`config.mk`:
```
export PLATFORM = asap7
export DESIGN_NAME = decoder_onehot_seq_flat
export DESIGN_NICKNAME = d
export VERILOG_FILES = /design/src/rtl/decoder_onehot_seq_if.sv /design/src/rtl/decoder_onehot_seq.sv /design/src/flat_wrapper.sv
export SDC_FILE = /design/constraint.sdc
export NUM_CORES = 1
export LEC_CHECK = 0
export BUFFER_PORTS_ARGS = -buffer_cell BUFx2_ASAP7_75t_R
export CAP_MARGIN = 10
export CORE_MARGIN = 1.5
export CORE_UTILIZATION = 55
export CORNER = BC
export CTS_BUF_LIST = BUFx4_ASAP7_75t_R BUFx8_ASAP7_75t_R
export DETAILED_ROUTE_END_ITERATION = 8
export GPL_TIMING_DRIVEN = 0
export PLACE_DENSITY = 0.85
export SYNTH_ARGS = -nofsm -noshare
export SYNTH_HDL_FRONTEND = slang
export SYNTH_SLANG_ARGS = --single-unit
export TNS_END_PERCENT = 5
```
`constraint.sdc`:
```
# times in ps, capacitances in fF
create_clock -name clock -period 266 [get_ports clock]
set_input_delay 53.2 -clock clock [delete_from_list [all_inputs] [get_ports clock]]
set_output_delay 53.2 -clock clock [all_outputs]
set_load 1 [all_outputs]
```
`src/rtl/decoder_onehot_seq_if.sv`:
```
// Handshake bundle for decoder_onehot_seq: request side (in_*), scan control
// (scan_*) and the registered one-hot output beat (out_*).
// master = the agent driving requests and consuming beats; slave = the decoder.
interface decoder_onehot_seq_if #(
    parameter int SEL_W = 5
);
    localparam int OUT_W = 1 << SEL_W;

    logic             in_valid;
    logic             in_ready;
    logic [SEL_W-1:0] in_sel;
    logic             in_en;
    logic             scan_start;
    logic             scan_busy;
    logic             scan_done;
    logic             out_valid;
    logic             out_ready;
    logic [OUT_W-1:0] out_onehot;
    logic [SEL_W-1:0] out_sel;

    modport master (
        output in_valid, in_sel, in_en, scan_start, out_ready,
        input  in_ready, scan_busy, scan_done, out_valid, out_onehot, out_sel
    );

    modport slave (
        input  in_valid, in_sel, in_en, scan_start, out_ready,
        output in_ready, scan_busy, scan_done, out_valid, out_onehot, out_sel
    );
endinterface

```
`src/rtl/decoder_onehot_seq.sv`:
```
// decoder_onehot_seq: pipelined index-to-one-hot decoder for the register-file
// write-enable path, with a built-in scan sequencer that emits every one-hot
// code in ascending order (one per accepted output slot).
// Optional feature macro: DECODER_STATS_EN adds stats_clr / beat_cnt[15:0],
// a saturating count of output handshakes.
module decoder_onehot_seq #(
    parameter int SEL_W     = 5,
    parameter bit ZERO_MASK = 1'b1
) (
    input  logic                   clock,
    input  logic                   reset_n,
    decoder_onehot_seq_if.slave    bus
`ifdef DECODER_STATS_EN
    ,
    input  logic                   stats_clr,
    output logic [15:0]            beat_cnt
`endif
);
    localparam int OUT_W = 1 << SEL_W;

    localparam logic [0:0] ST_IDLE = 1'b0;
    localparam logic [0:0] ST_SCAN = 1'b1;

    // First scan index skips the hard-wired $r0 when it is masked.
    localparam logic [SEL_W-1:0] SCAN_FIRST = ZERO_MASK ? SEL_W'(1) : '0;
    localparam logic [SEL_W-1:0] SCAN_LAST  = '1;
    localparam logic [OUT_W-1:0] BIT0_MASK  = ZERO_MASK ? ~OUT_W'(1) : '1;

    logic [0:0]       r_state;
    logic [SEL_W-1:0] r_scan_idx;
    logic             r_out_valid;
    logic [OUT_W-1:0] r_out_onehot;
    logic [SEL_W-1:0] r_out_sel;
    logic             r_scan_done;

    logic             w_slot_free;
    logic             w_in_ready;
    logic             w_dec_fire;
    logic             w_scan_fire;
    logic             w_scan_end;
    logic             w_load;
    logic [SEL_W-1:0] w_load_sel;
    logic [OUT_W-1:0] w_load_onehot;

    // The output register can take a new beat when empty or draining this cycle.
    assign w_slot_free = !r_out_valid || bus.out_ready;
    // scan_start wins over a same-cycle request; no path from in_valid.
    assign w_in_ready  = (r_state == ST_IDLE) && !bus.scan_start && w_slot_free;
    assign w_dec_fire  = bus.in_valid && w_in_ready;
    assign w_scan_fire = (r_state == ST_SCAN) && w_slot_free;
    assign w_scan_end  = w_scan_fire && (r_scan_idx == SCAN_LAST);
    assign w_load      = w_dec_fire || w_scan_fire;

    // Select the beat to load: scan index while scanning, else the decoded request.
    always_comb begin
        // NOTE: every always_comb output gets a default first so no path leaves it unassigned (no latch).
        w_load_sel    = bus.in_sel;
        w_load_onehot = '0;
        if (r_state == ST_SCAN) begin
            w_load_sel    = r_scan_idx;
            w_load_onehot = OUT_W'(1) << r_scan_idx;
        end else if (bus.in_en) begin
            w_load_onehot = OUT_W'(1) << bus.in_sel;
        end
        w_load_onehot = w_load_onehot & BIT0_MASK;
    end

    // Scan sequencer: IDLE <-> SCAN, index advances once per loaded scan beat.
    always_ff @(posedge clock or negedge reset_n) begin
        // NOTE: sequential state uses non-blocking assignments so every flop samples pre-edge values.
        if (!reset_n) begin
            r_state    <= ST_IDLE;
            r_scan_idx <= '0;
        end else begin
            case (r_state)
                ST_IDLE: begin
                    if (bus.scan_start) begin
                        r_state    <= ST_SCAN;
                        r_scan_idx <= SCAN_FIRST;
                    end
                end
                ST_SCAN: begin
                    if (w_scan_fire) begin
                        if (r_scan_idx == SCAN_LAST) begin
                            r_state <= ST_IDLE;
                        end else begin
                            r_scan_idx <= r_scan_idx + SEL_W'(1);
                        end
                    end
                end
                default: r_state <= ST_IDLE;
            endcase
        end
    end

    // Output beat register: load on any fire, otherwise drop valid once taken.
    always_ff @(posedge clock or negedge reset_n) begin
        if (!reset_n) begin
            r_out_valid  <= 1'b0;
            r_out_onehot <= '0;
            r_out_sel    <= '0;
        end else if (w_load) begin
            r_out_valid  <= 1'b1;
            r_out_onehot <= w_load_onehot;
            r_out_sel    <= w_load_sel;
        end else if (bus.out_ready) begin
            r_out_valid  <= 1'b0;
        end
    end

    // One-cycle end-of-scan pulse, aligned with the last scan beat.
    always_ff @(posedge clock or negedge reset_n) begin
        if (!reset_n) begin
            r_scan_done <= 1'b0;
        end else begin
            r_scan_done <= w_scan_end;
        end
    end

    assign bus.in_ready   = w_in_ready;
    assign bus.scan_busy  = (r_state == ST_SCAN);
    assign bus.scan_done  = r_scan_done;
    assign bus.out_valid  = r_out_valid;
    assign bus.out_onehot = r_out_onehot;
    assign bus.out_sel    = r_out_sel;

`ifdef DECODER_STATS_EN
    logic [15:0] r_beat_cnt;

    // Saturating handshake counter; clear beats a same-cycle increment.
    always_ff @(posedge clock or negedge reset_n) begin
        if (!reset_n) begin
            r_beat_cnt <= '0;
        end else if (stats_clr) begin
            r_beat_cnt <= '0;
        end else if (r_out_valid && bus.out_ready && (r_beat_cnt != 16'hFFFF)) begin
            r_beat_cnt <= r_beat_cnt + 16'd1;
        end
    end

    assign beat_cnt = r_beat_cnt;
`endif
endmodule

```
`src/flat_wrapper.sv`:
```
// flat-port wrapper written by rule: the top's interface ports become plain ports
module decoder_onehot_seq_flat 
#(
    parameter int SEL_W     = 5,
    parameter bit ZERO_MASK = 1'b1
)
  (clock, reset_n, bus_in_valid, bus_in_sel, bus_in_en, bus_scan_start, bus_out_ready, bus_in_ready, bus_scan_busy, bus_scan_done, bus_out_valid, bus_out_onehot, bus_out_sel);
  decoder_onehot_seq_if #(.SEL_W(SEL_W)) bus_i ();
  input  logic clock;
  input  logic reset_n;
  input wire logic [$bits(bus_i.in_valid)-1:0] bus_in_valid;
  input wire logic [$bits(bus_i.in_sel)-1:0] bus_in_sel;
  input wire logic [$bits(bus_i.in_en)-1:0] bus_in_en;
  input wire logic [$bits(bus_i.scan_start)-1:0] bus_scan_start;
  input wire logic [$bits(bus_i.out_ready)-1:0] bus_out_ready;
  output wire logic [$bits(bus_i.in_ready)-1:0] bus_in_ready;
  output wire logic [$bits(bus_i.scan_busy)-1:0] bus_scan_busy;
  output wire logic [$bits(bus_i.scan_done)-1:0] bus_scan_done;
  output wire logic [$bits(bus_i.out_valid)-1:0] bus_out_valid;
  output wire logic [$bits(bus_i.out_onehot)-1:0] bus_out_onehot;
  output wire logic [$bits(bus_i.out_sel)-1:0] bus_out_sel;
  assign bus_i.in_valid = bus_in_valid;
  assign bus_i.in_sel = bus_in_sel;
  assign bus_i.in_en = bus_in_en;
  assign bus_i.scan_start = bus_scan_start;
  assign bus_i.out_ready = bus_out_ready;
  assign bus_in_ready = bus_i.in_ready;
  assign bus_scan_busy = bus_i.scan_busy;
  assign bus_scan_done = bus_i.scan_done;
  assign bus_out_valid = bus_i.out_valid;
  assign bus_out_onehot = bus_i.out_onehot;
  assign bus_out_sel = bus_i.out_sel;
  decoder_onehot_seq #(.SEL_W(SEL_W), .ZERO_MASK(ZERO_MASK)) u_core (.clock(clock), .reset_n(reset_n), .bus(bus_i));
endmodule
```
; ---- Word level (Yosys, flattened, before mapping)
; Cells that the tools add are included.
[totals]
in_bits = 11
elab_cells = 38
register_bits = 44
out_inout_bits = 41
[op_classes]
n_reduce_logical = 11
muxes = 13
n_bitwise = 1
shifts = 2
n_eq_ne = 4
n_addsub = 1
[op_table]
columns = cell, count
row1 = 32-bit 2-to-1 mux, 2
row2 = 1-bit by 5-bit left shift with 32-bit output (first input constant), 2
row3 = 5-bit 2-to-1 mux, 4
row4 = 5-bit case mux with 2 select lines, 1
row5 = 2-bit != test (second input constant), 3
row6 = 5-bit by 1-bit adder with 5-bit output (second input constant), 1
row7 = 5-bit equality test (second input constant), 1
row8 = 1-bit logical AND, 5
row9 = 1-bit 2-to-1 mux, 5
row10 = 3-bit AND reduction, 1
row11 = 1-bit zero test, 2
row12 = 1-bit logical OR, 2
row13 = 1-bit case mux with 2 select lines, 1
row14 = 2-bit nonzero test, 1
row15 = 1-bit inverter, 1

; ---- Depth between registers and ports, before layout
; Gate-level depths: netlist (run 1).
[logic_depth]
ltp_word = 6
ltp_mapped = 6
mapped_depth_nobuf = 4

; ---- Worst setup path before layout (run 1)
; No wires, ideal clock.
[synth_path]
kind = input to output
start = input bus_out_ready
end = output bus_in_ready
arrival_time_ps = 111.0
slack_ps = 101.8
n_path_buf = 1
path_stages = 3
required_ps = 212.8
path_cell_list = OR2x2 BUFx2 AND3x1
[synth_via]
elab_chain_len = 2
[synth_lines]
columns = item, line
row1 = from (decl), flat_wrapper.sv:15  ; input wire logic [$bits(bus_i.out_ready)-1:0] bus_out_ready;
row2 = 1-bit logical OR, decoder_onehot_seq.sv:46  ; assign w_slot_free = !r_out_valid || bus.out_ready;
row3 = 1-bit logical AND, decoder_onehot_seq.sv:48  ; assign w_in_ready = (r_state == ST_IDLE) && !bus.scan_start && w_slot_free;
row4 = to (decl), flat_wrapper.sv:16  ; output wire logic [$bits(bus_i.in_ready)-1:0] bus_in_ready;
; No other way between the ends.

; ---- Worst setup path in the final report (run 1)
[layout_path]
start = register u_core.r_out_valid (netlist: u_core.bus.out_valid)
end = output bus_in_ready
[layout_via]
elab_chain_len = 3
[layout_lines]
columns = item, line
row1 = from (decl), decoder_onehot_seq.sv:31  ; logic r_out_valid;
row2 = from (signal assigned), decoder_onehot_seq.sv:99  ; r_out_valid <= 1'b0;
row3 = from (signal assigned), decoder_onehot_seq.sv:103  ; r_out_valid <= 1'b1;
row4 = from (signal assigned), decoder_onehot_seq.sv:107  ; r_out_valid <= 1'b0;
row5 = 1-bit zero test, decoder_onehot_seq.sv:46
row6 = 1-bit logical OR, decoder_onehot_seq.sv:46
row7 = 1-bit logical AND, decoder_onehot_seq.sv:48
; No other way between the ends.

==> results_dict.tcl, run 1 <==
set metrics [dict create \
    root_buffer "BUFx4" \
    syn_area_um2 37.30 \
    firstDrtPassIters 4 \
    io_buffers 50 \
    chipWidth_um 11.23 \
    finalNetCount 394 \
    hp-start "bus_scan_start" \
    synth-seq-cells 44 \
    timing.max_cap.violations 0 \
    wl_m3_um 405 \
    row_count 30 \
    numCtsBuffers 5 \
    synth_warnings 1 \
    critPathLaunch "u_core.bus.out_valid" \
    drt_drc_violations_left 0 \
    grt_pass1_wl_mm 1.325 \
    fin_skew_ps 2.678 \
    track_usage_pct 8.140 \
    synth_seq_area_share_pct 44.72 \
    synth_cells 283 \
    path_class "flip-flop to primary output" \
    fmax_mhz 4338 \
    slew_viol_final 0 \
    drt-initial-drc-count 51 \
    tritoncts "built" \
    num_vias 3081 \
    place.gp.congestion 0.5430 \
    peakVddDrop_uv 5922 \
    layout_common_cells "BUFx2 (62), INVx1 (49), DFFASRHQNx1 (44), TIEHIx1 (44), AO21x1 (39)" \
    regToRegStartpoint "u_core.bus.out_valid" \
    area_growth_pct 21.46 \
    dieArea_um2 126.2 \
    grt_max_degree 45 \
    hp-class "primary input to flip-flop" \
    path_max_fanout 10 \
    vias_per_cell 6.939 \
    period_share_pct 86.66 \
    fillers 388 \
    fin_crit_ps 230.5 \
    clk_latency_ps 43 \
    ioPinCount 52 \
    crit_arrival_ps 177 \
    rsz0062_at_grt "false" \
    slew_headroom_pct 45.71 \
    dp_hpwl_um 627.9 \
    cp-end-kind "primary output" \
    worst_pin_slew_ps 173.7 \
    htree_num_levels 2 \
    drive_above_1_share_pct 34.38 \
    crit_required_ps 213 \
    clk_pin_slew_ps 19 \
    finalSetupViolCount 0 \
    post-route-util_pct 68.14 \
    layout_commonest_cell "BUFx2" \
    clockBufferDepth 2 \
    outcome "finished clean" \
    top_layer "M5" \
    cts_resized 0 \
    ant_nets 0 \
    synth_cell_types 26 \
    drt_wl_total_um 820 \
    grt_pass1_vias 2818 \
    synth_area_per_cell_um2 0.1318 \
    diodes 0 \
    crit_path_start_kind "flip-flop" \
    m2_length_um 282 \
    cts_setup_buffers 0 \
    tns_ps 0 \
    power_density_nw_per_um2 24680 \
    routedWlPerCell_um 1.847 \
    hold_viol_final 0 \
    core_area_um2 66.48 \
    die_h_um 11.23 \
    holdBufCountCts 0 \
    cts.sinks 44 \
    wl_m4_um 102 \
    start_util_pct 56.10 \
    grt.overflow.total 0 \
    p_leak_nw 21.40 \
]
==> worst max-delay path: stages, from the launching register on <==
cell,delay (ps)
DFFASRHQNx1,48
OR2x2,26
BUFx2,26
AND3x1,20
BUFx2,14
==> through the flow <==
step / hold slack [ps] / cells / setup slack, ps / power [mW] / area, um^2
4_1_cts: 26.61 / 444 / 35.47 / 1.117 / 45.30
3_3_place_gp: 39.17 / 436 / 66.83 / 0.9796 / 44.57
5_1_grt: 26.11 / 444 / 30.07 / 1.157 / 45.30
3_5_place_dp: 39.48 / 436 / 67.17 / 0.9861 / 44.57
2_1_floorplan: 36.30 / 326 / 101.8 / 0.8499 / 39.18
6_report: 26.71 / 444 / 35.48 / 1.118 / 45.30
==> synth_stat cells <==
| cell type | n | area, um^2 |
|---|---|---|
| OR3x1 | 2 | 0.1750 |
| XNOR2x2 | 1 | 0.1604 |
| OR4x1 | 2 | 0.2041 |
| BUFx3 | 7 | 0.6124 |
| TIELOx1 | 1 | 0.04374 |
| BUFx4f | 1 | 0.1166 |
| DFFASRHQNx1 | 44 | 16.68 |
| INVx1 | 49 | 2.143 |
| AND4x1 | 6 | 0.6124 |
| AO32x1 | 32 | 3.732 |
| OR3x2 | 1 | 0.1021 |
| OA21x2 | 36 | 3.674 |
| AO22x1 | 1 | 0.1312 |
| AOI21x1 | 5 | 0.5832 |
| BUFx2 | 12 | 0.8748 |
| AND3x1 | 15 | 1.312 |
| NOR2x1 | 6 | 0.5249 |
| AO21x1 | 39 | 3.412 |
| OR2x2 | 4 | 0.3499 |
| OAI21x1 | 1 | 0.1166 |
| AOI211x1 | 1 | 0.1750 |
| TIEHIx1 | 1 | 0.04374 |
| AND2x2 | 10 | 0.8748 |
| BUFx6f | 1 | 0.1458 |
| NOR2x2 | 1 | 0.1458 |
| NAND2x1 | 4 | 0.3499 |
==> cell families (layout without fill, tap and decap cells) <==
logic type / after synthesis / after routing / synth area share (%)
AOI/OAI and AO/OA: 115 / 115 / 31.70
xor gates and xnor gates: 1 / 1 / 0.4300
buffers and inverters: 70 / 128 / 10.44
DFF: 44 / 44 / 44.72
other: 2 / 45 / 0.2346
and+or+nand+nor: 51 / 51 / 12.47
==> power by group <==
part / leakage, nW / switching (mW) / total, mW / internal (mW)
sequential: 5.11 / 0.0426 / 0.380 / 0.337
clock: 0.527 / 0.0851 / 0.136 / 0.0509
combinational: 15.8 / 0.303 / 0.602 / 0.299
==> final timing paths <==
kind	endpoint	slack, ps	depth (start not counted)
min in group asynchronous	u_core.bus.out_onehot[25]	27	1
max in group asynchronous	u_core.bus.out_sel[0]	194	1
worst min-delay path	u_core.r_scan_idx[4]	27	3
worst max register to register	u_core.bus.out_onehot[25]	90	4
worst max-delay path	bus_in_ready	35	4
worst min register to register	u_core.bus.out_sel[2]	40	1
==> state kept, by name, summed over array words and instances, names as in the netlist <==
signal and flops:
u_core.bus.scan_done 1, u_core.bus.scan_busy 1, u_core.bus.out_onehot 31, u_core.r_scan_idx 5, u_core.bus.out_valid 1, u_core.bus.out_sel 5
==> per-layer routing <==
| metal | track usage (%) | vias up |
|---|---|---|
| M1 | - | 1146 |
| M2 | 19.11 | 1618 |
| M3 | 16.35 | 274 |
| M4 | 2.184 | 43 |
| M5 | 2.125 | 0 |
| M6 | 0 | 0 |
| M7 | 0 | - |
==> layout make-up <==
class / instances / area [um^2] / share of cell area (%)
clock inverters: 3 / 0.2187 / 0.4828
repair buffers: 50 / 3.645 / 8.046
plain buffers: 21 / 1.750 / 3.862
flip-flops and latches: 44 / 16.68 / 36.82
multi-input cells: 167 / 16.64 / 36.72
well taps: 60 / 1.750 / 3.862
inverters: 49 / 2.143 / 4.731
tie cells: 45 / 1.968 / 4.345
clock buffers: 5 / 0.5103 / 1.126
(Power assumes the default switching activity.)
==> run 2: changes to the inputs <==
--- a/config.mk
+++ b/config.mk
@@ -10,7 +10,7 @@
 export CORE_MARGIN = 1.5
 export CORE_UTILIZATION = 55
 export CORNER = BC
-export CTS_BUF_LIST = BUFx4_ASAP7_75t_R BUFx8_ASAP7_75t_R
+export CTS_BUF_LIST = BUFx8_ASAP7_75t_R
 export DETAILED_ROUTE_END_ITERATION = 8
 export GPL_TIMING_DRIVEN = 0
 export PLACE_DENSITY = 0.85
==> run 2 against run 1 <==
Critical path depth did not move. Clock skew fell by 0.37 ps. Non-clock buffer count did not move. Critical path type unchanged. Sequential power barely moved. Wire length rose by 0.37%.
==> results_dict.tcl, run 2 (synthesized netlist as in run 1, its figures left out) <==
set metrics [dict create \
    path_max_fanout 10 \
    clk_pin_slew_ps 13 \
    dieArea_um2 126.2 \
    tns_ps 0 \
    finalSetupViolCount 0 \
    critPathSlowestCell "DFFASRHQNx1" \
    drt-initial-drc-count 76 \
    crit_path_start_kind "flip-flop" \
    fin_skew_ps 2.308 \
    power_density_nw_per_um2 25460 \
    p_leak_nw 21.78 \
    crit_family "flip-flops" \
    area_growth_pct 22.44 \
    top_usage_layer "M2" \
    num_vias 3090 \
    clk_latency_ps 37 \
    layout_commonest_cell "BUFx2" \
    crit_required_ps 213 \
    worst_slack_ps 42.47 \
    chipWidth_um 11.23 \
    timing.max_cap.violations 0 \
    place.gp.congestion 0.5430 \
    fmax_mhz 4474 \
    dp_hpwl_um 627.9 \
    critPathLaunch "u_core.bus.out_valid" \
    grt_util_m4_pct 2.119 \
    cts_setup_buffers 0 \
    final_area_um2 45.66 \
    htree_num_levels 2 \
    largest_register_ffs 31 \
    routedWlPerCell_um 1.854 \
    post_dp_cell_area_um2 44.57 \
    drive_above_1_share_pct 34.38 \
    firstDrtPassIters 4 \
    layout_common_cells "BUFx2 (62), INVx1 (49), DFFASRHQNx1 (44), TIEHIx1 (44), AO21x1 (39)" \
    diodes 0 \
    grt_pass1_vias 2823 \
    reg2reg_to "u_core.bus.out_onehot[29]" \
    ioPinCount 52 \
    cp-endpoint "bus_in_ready" \
    vias_per_cell 6.959 \
    r2r_cells 4 \
    start_util_pct 56.10 \
    path_class "flip-flop to primary output" \
    ant_nets 0 \
    cp-end-kind "primary output" \
    peakVddDrop_uv 6704 \
    grt_pass1_wl_mm 1.330 \
    use_m2_pct 18.99 \
    grt_max_degree 45 \
    m3_usage_pct 16.72 \
    worst-path-buf-inv 2 \
    cts.sinks 44 \
    core_area_um2 66.48 \
    grt.overflow.total 0 \
    track_usage_pct 8.191 \
    worst_pin_slew_ps 174.4 \
    regToRegStartpoint "u_core.bus.out_valid" \
    numCtsBuffers 5 \
    fin_crit_ps 223.5 \
    crit_path_cell_trace "OR2x2 > BUFx2 > AND3x1 > BUFx2" \
    pre_cts_slack_ps 67.17 \
    clockBufferDepth 2 \
    root_buffer "BUFx8" \
    finalNetCount 394 \
    hp-class "primary input to asynchronous set/reset pin" \
    drt_drc_violations_left 0 \
    r2r_slack_ps 90 \
    crit_arrival_ps 170 \
    hold_ws_ps 32.83 \
    crit_top_cell "BUFx2" \
    cpPeakStageDelay_ps 47 \
    tritoncts "built" \
    rsz0062_at_grt "false" \
    cts_resized 0 \
    slew_headroom_pct 45.49 \
    power_mw 1.163 \
    holdBufCountCts 0 \
    drt_wl_total_um 823 \
    slew_viol_final 0 \
    row_count 30 \
    period_share_pct 84.03 \
    hold_viol_final 0 \
    die_h_um 11.23 \
    outcome "finished clean" \
    io_buffers 50 \
    worst-path-stages 4 \
]
run 2: per-stage QoR:
step | cells | util (%)
after global placement | 436 | 67.04
final | 444 | 68.68
after floorplan | 326 | -
after CTS | 444 | 68.68
after detailed placement | 436 | 67.04
after global routing | 444 | 68.68
run 2: final cells by class:
type,count,area [um^2]
tie,45,1.968
multi-input combinational,167,16.64
buffer,21,1.750
tap,60,1.750
clock inverter,3,0.2187
clock buffer,5,0.8748
sequential,44,16.68
timing repair buffer,50,3.645
inverter,49,2.143
fill,384,20.82
run 2: worst reg2reg max path, delay by kind of cell (launching register included):
kind,cells,stage delay (ps)
AO/OA/AOI/OAI,1,22
buffers and inverters,1,33
flip-flops,1,47
AND/OR/NAND/NOR,2,59
run 2: how the worst min path moves through the flow:
stage | from | endpoint
2_1_floorplan | reset_n | u_core.bus.out_onehot[10]
3_3_place_gp | u_core.bus.out_sel[3] | u_core.bus.out_sel[3]
3_5_place_dp | u_core.bus.out_sel[2] | u_core.bus.out_sel[2]
4_1_cts | bus_scan_start | u_core.r_scan_idx[4]
5_1_grt | bus_scan_start | u_core.r_scan_idx[4]
6_report | reset_n | u_core.bus.out_onehot[25]
run 2: report_power, final:
group,internal (mW),switching (mW),leakage [nW]
registers,0.339,0.0427,5.11
logic,0.299,0.303,15.8
clock network,0.0907,0.0881,0.908
total,0.729,0.434,21.8
run 2: per-layer routing:
metal  wire, um  vias to the layer above  share of wire, %
M7            0                        -                 0
M6            0                        0                 0
M5           30                        2               3.6
M4           96                       45                12
M3          415                      257                50
M2          280                     1640                34
M1            -                     1146                 -
==> run 3: changes to the inputs <==
--- a/config.mk
+++ b/config.mk
@@ -8,12 +8,12 @@
 export BUFFER_PORTS_ARGS = -buffer_cell BUFx2_ASAP7_75t_R
 export CAP_MARGIN = 10
 export CORE_MARGIN = 1.5
-export CORE_UTILIZATION = 55
+export CORE_UTILIZATION = 52
 export CORNER = BC
 export CTS_BUF_LIST = BUFx8_ASAP7_75t_R
 export DETAILED_ROUTE_END_ITERATION = 8
 export GPL_TIMING_DRIVEN = 0
-export PLACE_DENSITY = 0.85
+export PLACE_DENSITY = 0.84
 export SYNTH_ARGS = -nofsm -noshare
 export SYNTH_HDL_FRONTEND = slang
 export SYNTH_SLANG_ARGS = --single-unit
==> constraint.sdc (replaced) <==
# times in ps, capacitances in fF
create_clock -name clock -period 195 [get_ports clock]
set_input_delay 39 -clock clock [delete_from_list [all_inputs] [get_ports clock]]
set_output_delay 39 -clock clock [all_outputs]
set_load 1 [all_outputs]
==> run 3 against run 2 <==
Worst hold slack worse by 12 ps. Register-to-register slack worse by 81 ps. Design area decreased by 0.51%. Global-route usage fell by 0.49 points. Utilization down 2.1 points. Count of clock-buffer cells in the layout unchanged. Wire length increased by 3.4%. Flip-flop and latch count unchanged. Die area is 4.2% higher. Setup slack worse by 37 ps. Critical path type unchanged.
==> results_dict.tcl, run 3 (synthesized netlist as in run 1, its figures left out) <==
set metrics [dict create \
    cts_resized 0 \
    hold_ws_ps 20.40 \
    crit_arrival_ps 150 \
    hold_viol_final 0 \
    power_density_nw_per_um2 34660 \
    track_usage_pct 7.698 \
    tns_ps 0 \
    period_share_pct 97.14 \
    holdBufCountCts 0 \
    fin_skew_ps 2.386 \
    clk_latency_ps 37 \
    clk_pin_slew_ps 13 \
    firstDrtPassIters 4 \
    slew_headroom_pct 54.07 \
    grt_max_degree 45 \
    dp.cells 436 \
    grt.overflow.total 0 \
    slew_viol_final 0 \
    p_leak_nw 21.64 \
    numCtsBuffers 5 \
    chipWidth_um 11.47 \
    ant_nets 0 \
    hp-class "primary input to flip-flop" \
    finalNetCount 392 \
    htree_num_levels 2 \
    clockBufferDepth 2 \
    drt-initial-drc-count 112 \
    num_vias 3163 \
    cts_setup_buffers 0 \
    layout_commonest_cell "BUFx2" \
    timing.max_cap.violations 0 \
    layout_common_cells "BUFx2 (60), INVx1 (50), DFFASRHQNx1 (44), TIEHIx1 (44), AO21x1 (39)" \
    crit_path_start_kind "flip-flop" \
    dieArea_um2 131.5 \
    grt_pass1_wl_mm 1.350 \
    outcome "finished clean" \
    cts.sinks 44 \
    area_growth_pct 21.81 \
    worst_pin_slew_ps 147.0 \
    finalSetupViolCount 0 \
    path_max_fanout 14 \
    routedWlPerCell_um 1.930 \
    peakVddDrop_uv 9746 \
    crit_required_ps 156 \
    die_h_um 11.47 \
    critPathSlowestCell "DFFASRHQNx1" \
    cpPeakStageDelay_ps 47 \
    place.gp.congestion 0.5757 \
    ioPinCount 52 \
    dp_hpwl_um 656.1 \
    vias_per_cell 7.172 \
    drive_above_1_share_pct 33.60 \
    cp-end-kind "primary output" \
    power_mw 1.575 \
    fin_crit_ps 189.4 \
    root_buffer "BUFx8" \
    row_count 30 \
    largest_register_ffs 31 \
    tritoncts "built" \
    pre_cts_slack_ps 12.64 \
    crit_path_cell_trace "OR2x4 > AND3x1 > BUFx2" \
    grt_pass1_vias 2751 \
    drt_wl_total_um 851 \
    diodes 0 \
    core_area_um2 68.23 \
    path_class "flip-flop to primary output" \
    io_buffers 50 \
    fmax_mhz 5279 \
    start_util_pct 54.66 \
    worst_slack_ps 5.585 \
    drt_drc_violations_left 0 \
    layout.cells.non_filler 441 \
    rsz0062_at_grt "false" \
]
-- run 3: changes by cell type in the layout (fill, tap and decap cells not counted), sizes merged --
cell | before | now
BUF | 76 | 74
INV | 52 | 51
-- run 3: where the power goes --
part / internal (mW) / switching (mW) / leakage [nW]
combinational: 0.407 / 0.418 / 15.7
sequential: 0.463 / 0.0612 / 5.11
clock: 0.119 / 0.107 / 0.810
total: 0.989 / 0.586 / 21.6
-- run 3: routing by layer --
metal | GRT usage, % | wire length (um) | part of all wire (%) | up-vias
M1 | - | - | - | 1141
M2 | 16.72 | 255 | 30 | 1629
M3 | 15.85 | 439 | 52 | 335
M4 | 2.032 | 112 | 13 | 56
M5 | 2.805 | 43 | 5.1 | 2
M6 | 0 | 0 | 0 | 0
M7 | 0 | 0 | 0 | -
-- run 3: critical path: cells and delay by family (launching register included) --
kind | cells | cell delay (ps)
buffers and inverters | 1 | 14
and+or+nand+nor | 2 | 52
DFF | 1 | 47
-- run 3: layout make-up --
| type | instances | area (um^2) |
|---|---|---|
| tie | 45 | 1.968 |
| buffer | 19 | 1.604 |
| multi-input combinational | 167 | 16.66 |
| tap | 60 | 1.750 |
| inverter | 49 | 2.143 |
| clock inverter | 2 | 0.1021 |
| timing repair buffer | 50 | 3.645 |
| clock buffer | 5 | 0.8748 |
| sequential | 44 | 16.68 |
| fill | 377 | 22.80 |
-- run 3: per-stage QoR --
| stage | utilization [%] | area [um^2] |
|---|---|---|
| final | 66.58 | 45.43 |
| after global routing | 66.58 | 45.43 |
| after CTS | 66.54 | 45.40 |
| after detailed placement | 65.32 | 44.57 |
| after global placement | 65.32 | 44.57 |
| after floorplan | - | 39.18 |
-- run 3: path summary, 6_finish.rpt --
check                                          startpoint                   endpoint  slack [ps]  depth (start not counted)
worst max-delay path                 u_core.bus.out_valid               bus_in_ready           6                          3
max in group asynchronous                         reset_n  u_core.bus.out_onehot[22]         136                          1
worst max register to register       u_core.bus.out_valid  u_core.bus.out_onehot[30]          10                          4
min in group asynchronous                         reset_n       u_core.r_scan_idx[4]          27                          1
worst min register to register  u_core.bus.out_onehot[31]  u_core.bus.out_onehot[31]          40                          1
worst min-delay path                       bus_scan_start       u_core.r_scan_idx[4]          20                          3
